**src/rtl/acu_pwl_coef_pipe.sv**
```systemverilog
// acu_pwl_coef_pipe: pipelined multi-lane piecewise-linear activation coefficient unit.
// Each lane's sample is mapped to a knot index. Slope and offset are read from runtime-loadable
// tables shared by all lanes. The slope table is mirrored around the midpoint.
// Optional feature macro: ACU_MAC_EN. When it is defined, the design adds a third stage that
// computes y = sat((x*slope >>> FRAC_SH) + offset) and drives it on out_act.
module acu_pwl_coef_pipe #(
  parameter int DATA_W   = 8,
  parameter int COEF_W   = 8,
  parameter int SEG_BITS = 4,
  parameter int NCH      = 4
`ifdef ACU_MAC_EN
  ,
  parameter int FRAC_SH  = 6
`endif
) (
  input  logic                  clk,
  input  logic                  rst_n,
  input  logic                  in_valid,
  output logic                  in_ready,
  input  logic                  in_mode,
  input  logic [NCH*DATA_W-1:0] in_data,
  output logic                  out_valid,
  input  logic                  out_ready,
  output logic [NCH*COEF_W-1:0] out_slope,
  output logic [NCH*COEF_W-1:0] out_offset,
`ifdef ACU_MAC_EN
  output logic [NCH*DATA_W-1:0] out_act,
`endif
  input  logic                  cfg_we,
  input  logic                  cfg_sel,
  input  logic [SEG_BITS-1:0]   cfg_addr,
  input  logic [COEF_W-1:0]     cfg_wdata
);
  localparam int NSLOPE = 1 << (SEG_BITS - 1);
  localparam int NOFFS  = 1 << SEG_BITS;

  logic [COEF_W-1:0]     slope_tab  [NSLOPE];
  logic [COEF_W-1:0]     offset_tab [NOFFS];

  logic                  s1_valid;
  logic                  s1_mode;
  logic [NCH*DATA_W-1:0] s1_data;
  logic                  s2_valid;
  logic [NCH*COEF_W-1:0] s2_slope;
  logic [NCH*COEF_W-1:0] s2_offset;
  logic [NCH*COEF_W-1:0] slope_rd;
  logic [NCH*COEF_W-1:0] offset_rd;
  logic                  s1_adv;
  logic                  s2_adv;

  // A stage may take a new beat when it is empty or when its contents move on downstream.
`ifdef ACU_MAC_EN
  logic                  s3_valid;
  logic                  s3_adv;
  logic [NCH*DATA_W-1:0] s2_data;
  logic [NCH*DATA_W-1:0] act_calc;

  assign s3_adv    = !s3_valid || out_ready;
  assign s2_adv    = !s2_valid || s3_adv;
  assign out_valid = s3_valid;
`else
  assign s2_adv     = !s2_valid || out_ready;
  assign out_valid  = s2_valid;
  assign out_slope  = s2_slope;
  assign out_offset = s2_offset;
`endif
  assign s1_adv   = !s1_valid || s2_adv;
  assign in_ready = s1_adv;

  // Coefficient tables: cleared by reset. A write lands at the edge, so same-cycle reads see old data.
  always_ff @(posedge clk) begin
    if (!rst_n) begin
      for (int i = 0; i < NSLOPE; i++) slope_tab[i] <= '0;
      for (int i = 0; i < NOFFS; i++)  offset_tab[i] <= '0;
    end else if (cfg_we) begin
      if (cfg_sel) offset_tab[cfg_addr] <= cfg_wdata;
      else         slope_tab[cfg_addr[SEG_BITS-2:0]] <= cfg_wdata;
    end
  end

  // S1: capture the accepted beat (samples and knot mode).
  always_ff @(posedge clk) begin
    if (!rst_n) begin
      s1_valid <= 1'b0;
      s1_mode  <= 1'b0;
      s1_data  <= '0;
    end else if (s1_adv) begin
      s1_valid <= in_valid;
      if (in_valid) begin
        s1_mode <= in_mode;
        s1_data <= in_data;
      end
    end
  end

  // Per-lane knot decode and table lookup, from the S1 registers.
  for (genvar gi = 0; gi < NCH; gi++) begin : g_lane
    logic [DATA_W-1:0]   x;
    logic [SEG_BITS-1:0] knot;
    logic [SEG_BITS-2:0] sidx;

    assign x = s1_data[gi*DATA_W +: DATA_W];

    // Uniform knots use the top bits. Fine knots drop the sign-duplicate bit and saturate out-of-range samples.
    always_comb begin
      knot = x[DATA_W-1 -: SEG_BITS];
      if (s1_mode) begin
        if (x[DATA_W-1] ^ x[DATA_W-2]) knot = {x[DATA_W-1], {(SEG_BITS-1){x[DATA_W-2]}}};
        else                           knot = x[DATA_W-2 -: SEG_BITS];
      end
    end

    assign sidx = knot[SEG_BITS-1] ? ~knot[SEG_BITS-2:0] : knot[SEG_BITS-2:0];
    assign slope_rd[gi*COEF_W +: COEF_W]  = slope_tab[sidx];
    assign offset_rd[gi*COEF_W +: COEF_W] = offset_tab[knot];
  end

  // S2: sample the coefficients once, on the S1->S2 transfer. A stalled beat keeps its values.
  always_ff @(posedge clk) begin
    if (!rst_n) begin
      s2_valid  <= 1'b0;
      s2_slope  <= '0;
      s2_offset <= '0;
    end else if (s2_adv) begin
      s2_valid <= s1_valid;
      if (s1_valid) begin
        s2_slope  <= slope_rd;
        s2_offset <= offset_rd;
      end
    end
  end

`ifdef ACU_MAC_EN
  localparam int PW = DATA_W + COEF_W + 1;
  localparam int YW = PW + 1;

  // S2 also carries the samples forward for the multiply.
  always_ff @(posedge clk) begin
    if (!rst_n)                   s2_data <= '0;
    else if (s2_adv && s1_valid) s2_data <= s1_data;
  end

  for (genvar gi = 0; gi < NCH; gi++) begin : g_mac
    logic        [DATA_W-1:0] x;
    logic        [COEF_W-1:0] sl;
    logic        [COEF_W-1:0] of;
    logic signed [PW-1:0]     prod;
    logic signed [PW-1:0]     prod_sh;
    logic signed [YW-1:0]     y;
    logic        [DATA_W-YW:0] unused_pad;

    assign x  = s2_data[gi*DATA_W +: DATA_W];
    assign sl = s2_slope[gi*COEF_W +: COEF_W];
    assign of = s2_offset[gi*COEF_W +: COEF_W];
    // The slope is treated as unsigned magnitude. The sample and offset are signed.
    assign prod    = PW'($signed(x)) * PW'($signed({1'b0, sl}));
    assign prod_sh = prod >>> FRAC_SH;
    assign y       = YW'(prod_sh) + YW'($signed(of));
    // In range only when every bit above the result sign matches it. Otherwise clamp to the rail.
    assign act_calc[gi*DATA_W +: DATA_W] =
      (&y[YW-1:DATA_W-1] || ~|y[YW-1:DATA_W-1]) ? y[DATA_W-1:0] :
      (y[YW-1] ? {1'b1, {(DATA_W-1){1'b0}}} : {1'b0, {(DATA_W-1){1'b1}}});
  end

  // S3: activation result, with the coefficients delayed alongside it.
  always_ff @(posedge clk) begin
    if (!rst_n) begin
      s3_valid   <= 1'b0;
      out_slope  <= '0;
      out_offset <= '0;
      out_act    <= '0;
    end else if (s3_adv) begin
      s3_valid <= s2_valid;
      if (s2_valid) begin
        out_slope  <= s2_slope;
        out_offset <= s2_offset;
        out_act    <= act_calc;
      end
    end
  end
`endif

endmodule

```
**config.mk**
```make
export PLATFORM = ihp-sg13g2
export DESIGN_NAME = acu_pwl_coef_pipe
export DESIGN_NICKNAME = d
export VERILOG_FILES = /design/src/rtl/acu_pwl_coef_pipe.sv
export SDC_FILE = /design/constraint.sdc
export NUM_CORES = 1
export LEC_CHECK = 0
export BUFFER_PORTS_ARGS = -buffer_cell sg13g2_buf_2
export CORE_AREA = 18 18 321 324
export CTS_CLUSTER_DIAMETER = 60
export CTS_CLUSTER_SIZE = 8
export DETAILED_ROUTE_END_ITERATION = 10
export DIE_AREA = 0 0 339 342
export PLACE_DENSITY = 0.53
export SLEW_MARGIN = 20
export SYNTH_ARGS = -nofsm -noshare
export SYNTH_HDL_FRONTEND = slang
export SYNTH_SLANG_ARGS = --single-unit
```
**constraint.sdc**
```tcl
create_clock -name clk -period 3.8 [get_ports clk]
set_input_delay 0.38 -clock clk [delete_from_list [all_inputs] [get_ports clk]]
set_output_delay 0.38 -clock clk [all_outputs]
set_load 0.05 [all_outputs]
```
==> results.md, run 1 <==
* Final WL at 90500 um
* Final setup TNS at 0 ns
* Final HPWL DP at 71500 um
* Clock Latency Late Sink at 0.29 ns
* Tap cells at 0
* Boundary Pins at 117
* Routed wire per std cell at 35.4 um
* Ranking of synthesized cells by area: dfrbpq_1 38%, mux2_1 13%, nand2_1 8.3%, o21ai_1 7.1%, mux4_1 6.8%
* Post-synthesis xor/xnor area fraction at 0.00320
* Worst Setup SP: s1_mode
* CTS clk-pin slew, worst paths at 0.02 ns
* Initial core utilization at 0.397
* Non-filler cells, final at 2555
* CP top delay family: buffers and inverters
* Pin count of the biggest net entering global routing at 9
* Initial antenna violation count at 0
* Die Footprint at 0.116 mm^2
* Setup crit end kind: flop
* DR DRC count at 0
* WP buf/inv at 7
* Commonest cells in the netlist: 416 x nand2_1, 292 x buf_1, 282 x o21ai_1, 279 x dfrbpq_1, 258 x mux2_1
* # fillers at 5553
* TritonCTS clock tree: built
* Synthesized flop and latch total at 279
* YS warnings at 1
* Final worst path period share at 0.688
* Via count at 16600
* DRT iter0 DRCs at 1132
* Peak supply drop at 8800 uV
* Layout area overhead at 8.94%
* Main combinational cell family by area after synthesis: multiplexers
* Die Y at 342 um
* Max-fanout violation count at 0
* Clock root cell: buf_16
* Wl on Metal2 at 41700 um
* Slew headroom at 0.597
* Proportion of synthesized area in mux cells at 0.197
* Count leader, synth: nand2_1
* CP max-delay cell: a21o_1
* Compound-Gate Fraction of Synth Area at 0.129
* CP peak stage delay at 0.35 ns
* Max-cap check violation count at 0
* Pins Over Slew Limit at 0
* Grt total ovfl at 0
* Crit-path cells: buf_1 > buf_1 > inv_4 > buf_1 > a21o_1 > buf_1 > buf_1 > buf_1 > mux2_1 > a22oi_1 > nand4_1 > nor2b_1
* Placed cell area at 0.0365 mm^2
* Placed cell count at 2477
* Simple-gate share of the synthesized area at 0.170
* RR Startpoint: s1_mode
* Vias per inst at 6.51
* Yosys cell types at 36
* TritonCTS buffer count at 52
* Sink Count at 279
* Final setup violation count at 0
* Most frequent CP cell: buf_1
* Layout cell share with drive strength beyond 1 at 0.0736
* Mapped Cells at 2316
* H-tree depth at 3
* Metal3 routed WL at 45100 um
* Yosys top cell area share at 0.377
* CTS max path bufs at 3
* Nets at 2582
* Final hold viol count at 0
* Maximum operating frequency at 0.382 GHz
* HP Class: input port to flop
* Metal4 WL at 3630 um
* GP Congestion at 0.522
* GR Util All Layers at 0.0997
* P per Cell Area at 217 mW/mm^2
* Number of post-CTS setup repair buffers at 0
* Outcome: complete, no violations
* Sequential-to-total area share from yosys stat at 0.377
* Core area at 0.0914 mm^2
* # diodes at 0
* IO Port Bufs at 104
* Pleak at 3.44 uW
* Clock Skews at 0.00828 ns
* RSZ-0062 raised after global routing: no
* Post-CTS Resized at 0
* Syn avg cell area at 15.7 um^2
* Kind of critical path: flop to flop
* Min cycle time layout at 2.61 ns
* Req. time, crit path at 3.97 ns
* Worst hold start: in_valid
* Die width at 339 um
* Final Instance Area at 0.0395 mm^2
* Hold-fix buffers, CTS at 0
* Routed Antenna Nets at 0
* Crit path DAT at 2.78 ns
* Detailed Routing Iterations Pass 1 at 5
* Site Rows at 80
* Cell taking the most area after synthesis: dfrbpq_1
* Synth Flop Type: dfrbpq_1
* Critical-path maximum fanout at 8
* Synth Cell Area at 0.0363 mm^2
* First-pass GRT wire length at 131000 um
* Actual slew at the worst max-slew pin at 1.01 ns
* Vias in the first global route at 16600
* Type of origin of the critical path: flop
[flip-flops by register name, indices dropped and copies added, names as in the netlist]
signal / flops
out_slope: 32
slope_tab: 64
s1_valid: 1
out_valid: 1
s1_data: 20
s1_mode: 1
out_offset: 32
offset_tab: 128
[layout by cell type (no fill, tap or decap)]
cell / synthesis / routed
nor2b_1: 31 / 31
nand3_1: 54 / 54
a221oi_1: 29 / 29
nand3b_1: 3 / 3
inv_4: 1 / 4
o21ai_1: 282 / 282
buf_2: 90 / 108
xor2_1: 4 / 4
nand2b_1: 16 / 16
nor2_2: 1 / 1
mux2_1: 258 / 258
nor4_2: 3 / 3
inv_1: 16 / 21
and4_1: 10 / 10
nor4_1: 6 / 6
mux4_1: 65 / 65
nand2_2: 1 / 1
and3_1: 17 / 17
a21oi_1: 78 / 78
nor2_1: 85 / 85
and2_1: 44 / 44
buf_8: 28 / 3
nand4_1: 14 / 14
nor3_1: 45 / 45
a21o_2: 1 / 1
a21o_1: 9 / 9
or2_1: 8 / 8
tiehi: 1 / 279
dfrbpq_1: 279 / 279
a22oi_1: 79 / 79
buf_1: 292 / 230
buf_16: 5 / 62
nand2_1: 416 / 416
or4_1: 1 / 1
inv_2: 0 / 5
xnor2_1: 4 / 4
[path summary, 6_finish.rpt]
check | slack [ns] | endpoint | cells after the start
hold / removal | 0.27 | s1_valid | 3
hold reg to reg | 0.30 | out_slope[17] | 2
setup reg to reg | 1.19 | out_offset[11] | 12
setup / recovery | 1.19 | out_offset[11] | 12
[metrics by stage]
| step | setup slack [ns] | hold slack, ns | util | total power (uW) |
|---|---|---|---|---|
| floorplan | 2.31 | 0.352 | - | 4920 |
| global placement | 1.29 | 0.296 | 0.400 | 5060 |
| detailed placement | 1.24 | 0.295 | 0.400 | 5070 |
| CTS | 1.23 | 0.221 | 0.432 | 8580 |
| global route | 1.04 | 0.223 | 0.432 | 8780 |
| finish | 1.19 | 0.272 | 0.432 | 8560 |
[layer usage]
layer   GRT usage  vias up  part of all wire
Metal3      0.178      470              0.50
Metal5          0        -            0.0015
Metal4    0.00524       20             0.040
Metal1          -     8310                 -
Metal2      0.220     7836              0.46
[power breakdown]
group | internal, uW | switching (uW)
logic | 415 | 512
clock network | 2440 | 1070
registers | 4070 | 48.1
total | 6930 | 1630
[worst reg2reg max path: stages (launching register included)]
cell,delay [ns]
dfrbpq_1,0.21
buf_1,0.12
buf_1,0.16
inv_4,0.07
buf_1,0.16
a21o_1,0.35
buf_1,0.25
buf_1,0.25
buf_1,0.26
mux2_1,0.21
a22oi_1,0.10
nand4_1,0.24
nor2b_1,0.12
[logic make-up (layout without fill, tap and decap cells)]
logic type	Yosys count	after routing
compound gates	478	478
flops	279	279
other cells	1	279
xor+xnor	8	8
buf+inv	472	433
mux	323	323
simple gates	755	755
[layout make-up]
cell class | instances | area [um^2] | area share
clock buffer | 65 | 2880 | 0.0730
inverter | 17 | 98.0 | 0.00248
multi-input combinational | 1564 | 18100 | 0.458
tie | 279 | 2020 | 0.0512
timing repair buffer | 338 | 2650 | 0.0670
sequential | 279 | 13700 | 0.346
clock inverter | 13 | 96.2 | 0.00243
Power figures use the tool's default switching activity.
==> run 2, diff against run 1 <==
- ABC_AREA: unset -> 1
- CORE_AREA: 18 18 321 324 -> 18 18 322 325
- DIE_AREA: 0 0 339 342 -> 0 0 340 343
- PLACE_DENSITY: 0.53 -> 0.56
- clock period: 3.8 -> 2.24 ns (I/O delays scaled with it)
==> run 2 against run 1 <==
  * Combinational power rose to 2.6 times the previous value
  * Core utilization up 1.4 points
  * Clock-buffer cell count unchanged
  * Register-to-register slack worse by 0.99 ns
  * Via count up 24%
  * Setup slack worse by 0.99 ns
  * Cell count up 30%
  * Die area up 0.59%
  * Clock skew up 0.0036 ns
  * First-iteration DRC count up 26%
  * Maximum frequency up 28%
  * Critical path depth up 1
==> results.md, run 2 <==
* Initial antenna violation count at 0
* Yosys cell types at 24
* Pins Over Slew Limit at 0
* Final HPWL DP at 82200 um
* Critical-path maximum fanout at 8
* Max-cap check violation count at 0
* Layout cell share with drive strength beyond 1 at 0.0982
* Grt total ovfl at 0
* Final worst path period share at 0.915
* Site Rows at 80
* Mapped Cells at 2888
* Crit-path cells: inv_8 > buf_1 > a21oi_2 > nand2_1 > nand3_1 > buf_1 > buf_1 > buf_1 > nand3_1 > nand3_1 > nand3_1 > nand2_1 > a21oi_1
* HP Class: input port to flop
* Synth Flop Type: dfrbpq_1
* Tap cells at 0
* Type of origin of the critical path: flop
* Final WL at 101000 um
* DRT iter0 DRCs at 1426
* IO Port Bufs at 104
* Die width at 340 um
* YS warnings at 1
* Vias per inst at 6.24
* RR Startpoint: s1_mode
* Detailed Routing Iterations Pass 1 at 5
* Boundary Pins at 117
* Initial core utilization at 0.399
* Largest Register: offset_tab
* CP top delay family: simple AND/OR/NAND/NOR gates
* Sink Count at 279
* DR DRC count at 0
* Yosys top cell area share at 0.373
* GR Util All Layers at 0.111
* Uppermost routed layer: Metal5
* RSZ-0062 raised after global routing: no
* WP buf/inv at 5
* Hold-fix buffers, CTS at 0
* Core area at 0.0917 mm^2
* # fillers at 5842
* Final setup TNS at 0 ns
* Cell taking the most area after synthesis: dfrbpq_1
* Actual slew at the worst max-slew pin at 0.525 ns
* Biggest regs: offset_tab (128), slope_tab (64)
* Synthesized flop and latch total at 279
* Die Footprint at 0.117 mm^2
* Via count at 20600
* CP max-delay cell: nand3_1
* Vias in the first global route at 20200
* Max-fanout violation count at 0
* # diodes at 0
* Max FFs per register at 128
* Total Power at 15400 uW
* Layout area overhead at 11.6%
* Req. time, crit path at 2.40 ns
* Count leader, synth: nand2_1
* Metal4 WL at 5980 um
* Routed wire per std cell at 30.6 um
* First-pass GRT wire length at 149000 um
* CTS max path bufs at 3
* Wl on Metal2 at 42600 um
* Clock Latency Late Sink at 0.29 ns
* Slew headroom at 0.791
* TritonCTS buffer count at 50
* Metal3 routed WL at 52500 um
* Die Y at 343 um
* Routed Antenna Nets at 0
* TritonCTS clock tree: built
* Sequential-to-total area share from yosys stat at 0.373
* P per Cell Area at 376 mW/mm^2
* Final setup violation count at 0
* Worst Setup SP: s1_mode
* Synth Cell Area at 0.0366 mm^2
* Peak supply drop at 9890 uV
* Outcome: complete, no violations
* Most frequent cells in the layout: 698 x nand2_1, 470 x o21ai_1, 391 x nand3_1
* Clock Skews at 0.0119 ns
* Nets at 3342
* H-tree depth at 3
* Syn avg cell area at 12.7 um^2
* Commonest non-fill, non-tap cell in the layout: nand2_1
* Worst hold start: in_data[11]
* Commonest cells in the netlist: 698 x nand2_1, 470 x o21ai_1, 391 x nand3_1, 317 x a21oi_1, 279 x dfrbpq_1
* Pin count of the biggest net entering global routing at 9
* Maximum operating frequency at 0.488 GHz
* GP Congestion at 0.546
* Setup crit end kind: flop
* Final hold viol count at 0
* Pleak at 3.34 uW
* Post-CTS Resized at 0
* Number of post-CTS setup repair buffers at 0
* Crit path DAT at 2.21 ns
* CTS clk-pin slew, worst paths at 0.03 ns
* Clock root cell: buf_16
* Kind of critical path: flop to flop
* CP peak stage delay at 0.33 ns
* Ranking of synthesized cells by area: dfrbpq_1 37%, nand2_1 14%, o21ai_1 12%, nand3_1 9.7%, a21oi_1 7.8%
* Min cycle time layout at 2.05 ns
run 2: cell count changes after synthesis, moves of 79 or more:
cell     delta
a22oi_1    -79
a21oi_1   +239
buf_1     -142
inv_1     +155
nand2_1   +282
nand3_1   +337
mux2_1    -258
o21ai_1   +188
run 2: final cells by class:
type                    instances  area (um^2)  area share
multi-input cells            2084        17800       0.434
flip-flops and latches        279        13700       0.334
repair buffers                402         3310      0.0809
clock buffers                  65         2900      0.0710
tie cells                     279         2020      0.0495
inverters                     195         1200      0.0294
clock inverters                 5         34.5    0.000843
run 2: final timing paths:
kind,end,slack (ns),cells after the start
setup / recovery,out_slope[28],0.19,13
hold / removal,s1_data[11],0.16,3
setup reg to reg,out_slope[28],0.19,13
hold reg to reg,offset_tab[3][2],0.29,2
run 2: routing by layer:
| metal | global-route usage | up-vias |
|---|---|---|
| Metal5 | 0 | - |
| Metal4 | 0.00485 | 33 |
| Metal2 | 0.236 | 9494 |
| Metal3 | 0.206 | 873 |
| Metal1 | - | 10200 |
run 2: report_power, final:
group / total (uW) / switching, uW / internal, uW
clock: 5950 / 1790 / 4150
combinational: 2420 / 1710 / 705
sequential: 7000 / 73.3 / 6930
total: 15400 / 3580 / 11800
run 2: cell families after synthesis:
kind of cell | after synthesis | share of synthesized area
AND/OR/NAND/NOR | 1282 | 0.284
XOR/XNOR | 3 | 0.00119
buffers and inverters | 524 | 0.142
flip-flops | 279 | 0.373
other | 1 | 0.000198
AO/OA/AOI/OAI | 799 | 0.200
run 2: worst register-to-register path: stages (launching register included):
cell and delay (ns):
dfrbpq_1 0.26, inv_8 0.06, buf_1 0.17, a21oi_2 0.07
nand2_1 0.07, nand3_1 0.33, buf_1 0.22, buf_1 0.14
buf_1 0.15, nand3_1 0.07, nand3_1 0.10, nand3_1 0.07
nand2_1 0.14, a21oi_1 0.10
run 2: per-stage QoR:
stage / std cells / setup WS [ns] / instance area, um^2 / hold WS [ns] / util
final: 3309 / 0.191 / 40900 / 0.158 / 0.446
after global routing: 3309 / 0.0167 / 40900 / 0.124 / 0.446
after CTS: 3309 / 0.240 / 40900 / 0.105 / 0.446
after detailed placement: 3239 / 0.248 / 38000 / 0.282 / 0.414
after global placement: 3239 / 0.294 / 38000 / 0.279 / 0.414
after floorplan: 3166 / 0.809 / 38700 / 0.268 / -
==> run 3, diff against run 2 <==
- ABC_CLOCK_PERIOD_IN_PS: unset -> 2450
- PLACE_DENSITY: 0.56 -> 0.53
- clock period: 2.24 -> 2.45 ns (I/O delays scaled with it)
==> run 3 against run 2 <==
  * Sequential power shrank 8.4%
  * Sequential cell count is the same
  * Critical path depth is the same
  * Critical endpoint is now out_offset[21]
  * Maximum frequency shrank 4.5%
==> results.md, run 3 (synthesized netlist as in run 2, its figures left out) <==
* Outcome: complete, no violations
* Tap cells at 0
* Slew headroom at 0.746
* Worst hold start: in_data[3]
* Detailed Routing Iterations Pass 1 at 5
* # diodes at 0
* H-tree depth at 3
* Peak supply drop at 9610 uV
* Setup crit end kind: flop
* Hold endpoint: s1_data[3]
* Combinational share of power at 0.165
* Final HPWL DP at 83000 um
* IO Port Bufs at 104
* Req. time, crit path at 2.61 ns
* Psw at 3130 uW
* Clock Skews at 0.00729 ns
* Post-Route Utilization at 0.437
* Max FFs per register at 128
* DR DRC count at 0
* Most frequent cells in the layout: 698 x nand2_1, 470 x o21ai_1, 391 x nand3_1
* Pins Over Slew Limit at 0
* Wl on Metal2 at 43400 um
* Nets at 3313
* Clk pwr share at 0.350
* Biggest regs: offset_tab (128), slope_tab (64)
* Hold path cells at 3
* Grt total ovfl at 0
* Sink Count at 279
* GP Congestion at 0.541
* Min cycle time layout at 2.14 ns
* First-pass GRT wire length at 148000 um
* Pin count of the biggest net entering global routing at 9
* RSZ-0062 raised after global routing: no
* Footprint of the multi-input gates at 0.0178 mm^2
* TritonCTS clock tree: built
* Uppermost routed layer: Metal5
* Die Footprint at 0.117 mm^2
* Final WL at 102000 um
* # fillers at 5859
* Final setup violation count at 0
* TritonCTS buffer count at 48
* CTS max path bufs at 3
* Commonest non-fill, non-tap cell in the layout: nand2_1
* Via count at 20100
* Vias per inst at 6.15
* Kind of critical path: flop to flop
* Type of origin of the critical path: flop
* HP Class: input port to flop
* Boundary Pins at 117
* Hold-fix buffers, CTS at 0
* Routed Antenna Nets at 0
* Layout cell share with drive strength beyond 1 at 0.0901
* DRT iter0 DRCs at 1400
* Pleak at 3.39 uW
* Clock root cell: buf_16
* Post-CTS Resized at 0
* Worst reg-to-reg setup slack at 0.31 ns
* Critical-path maximum fanout at 8
* Max-cap check violation count at 0
* Number of post-CTS setup repair buffers at 0
* Final Instance Area at 0.0401 mm^2
* Largest Register: offset_tab
* RR Startpoint: s1_mode
* Reg area at 0.0137 mm^2
* R2r worst-path depth at 13
* Initial antenna violation count at 0
* Placed cell area at 0.0377 mm^2
* Actual slew at the worst max-slew pin at 0.636 ns
* Initial core utilization at 0.399
* Core area at 0.0917 mm^2
* Die width at 340 um
* P per Cell Area at 329 mW/mm^2
* FF-to-FF End: out_offset[21]
* Crit path DAT at 2.30 ns
* Clock Latency Late Sink at 0.28 ns
* Pint at 10100 uW
* CTS clk-pin slew, worst paths at 0.02 ns
* Max-fanout violation count at 0
* Final worst path period share at 0.875
* Switching share of total power at 0.237
* Vias in the first global route at 19800
* Routed wire per std cell at 31.0 um
* Metal4 WL at 4290 um
* Maximum operating frequency at 0.466 GHz
* GR Util All Layers at 0.111
* Site Rows at 80
* Flop pwr share at 0.486
* Metal3 routed WL at 53800 um
* Final setup TNS at 0 ns
* Final hold viol count at 0
* Layout area overhead at 9.43%
* Die Y at 343 um
## run 3: cell types whose count changed in the layout (fill, tap and decap cells not counted)
cell	previous run	this run
buf_4	1	2
inv_2	10	12
buf_1	253	247
buf_8	10	6
buf_2	140	122
inv_4	10	11
buf_16	63	51
## run 3: through the flow
step	setup WS, ns	total power (uW)	cells	hold WS [ns]
2_1_floorplan	1.02	8170	3166	0.268
3_3_place_gp	0.365	8540	3212	0.279
3_5_place_dp	0.310	8580	3212	0.281
4_1_cts	0.286	13200	3273	0.125
5_1_grt	0.125	13600	3273	0.139
6_report	0.305	13200	3273	0.177
## run 3: routing by layer
| layer | vias up | GRT usage |
|---|---|---|
| Metal2 | 9301 | 0.232 |
| Metal3 | 664 | 0.211 |
| Metal4 | 4 | 0.00164 |
| Metal1 | 10200 | - |
| Metal5 | - | 0 |
## run 3: layout make-up
cell class,count,share of cell area
clock buffers,53,0.0589
clock inverters,8,0.00149
inverters,195,0.0300
multi-input cells,2084,0.443
flip-flops and latches,279,0.341
tie cells,279,0.0505
repair buffers,375,0.0754
## run 3: worst max-delay path by stage
stage / cells after the start / slack [ns] / endpoint / start
5_1_grt: 15 / 0.12 / out_offset[29] / s1_mode
3_3_place_gp: 15 / 0.37 / out_offset[26] / s1_mode
6_report: 13 / 0.31 / out_offset[21] / s1_mode
4_1_cts: 13 / 0.29 / out_offset[21] / s1_mode
3_5_place_dp: 13 / 0.31 / out_offset[21] / s1_mode
2_1_floorplan: 6 / 1.02 / s1_data[12] / out_valid
## run 3: power by group through the flow
stage          Sequential [uW]  Combinational [uW]  Clock, uW
2_1_floorplan             6550                1620          0
3_3_place_gp              6450                2080          0
6_report                  6410                2170       4610
5_1_grt                   6420                2390       4810
3_5_place_dp              6450                2120          0
4_1_cts                   6410                2130       4640
## run 3: worst max-delay path, stage by stage (launching register included)
cell and delay, ns:
dfrbpq_1 0.30, inv_8 0.06, buf_1 0.16, nand2_1 0.11, nand2_1 0.34, inv_4 0.16, buf_2 0.17, buf_1 0.21
a21oi_1 0.07, o21ai_1 0.05, nand2_1 0.09, a21oi_1 0.08, nor2b_1 0.17, nor2_1 0.06
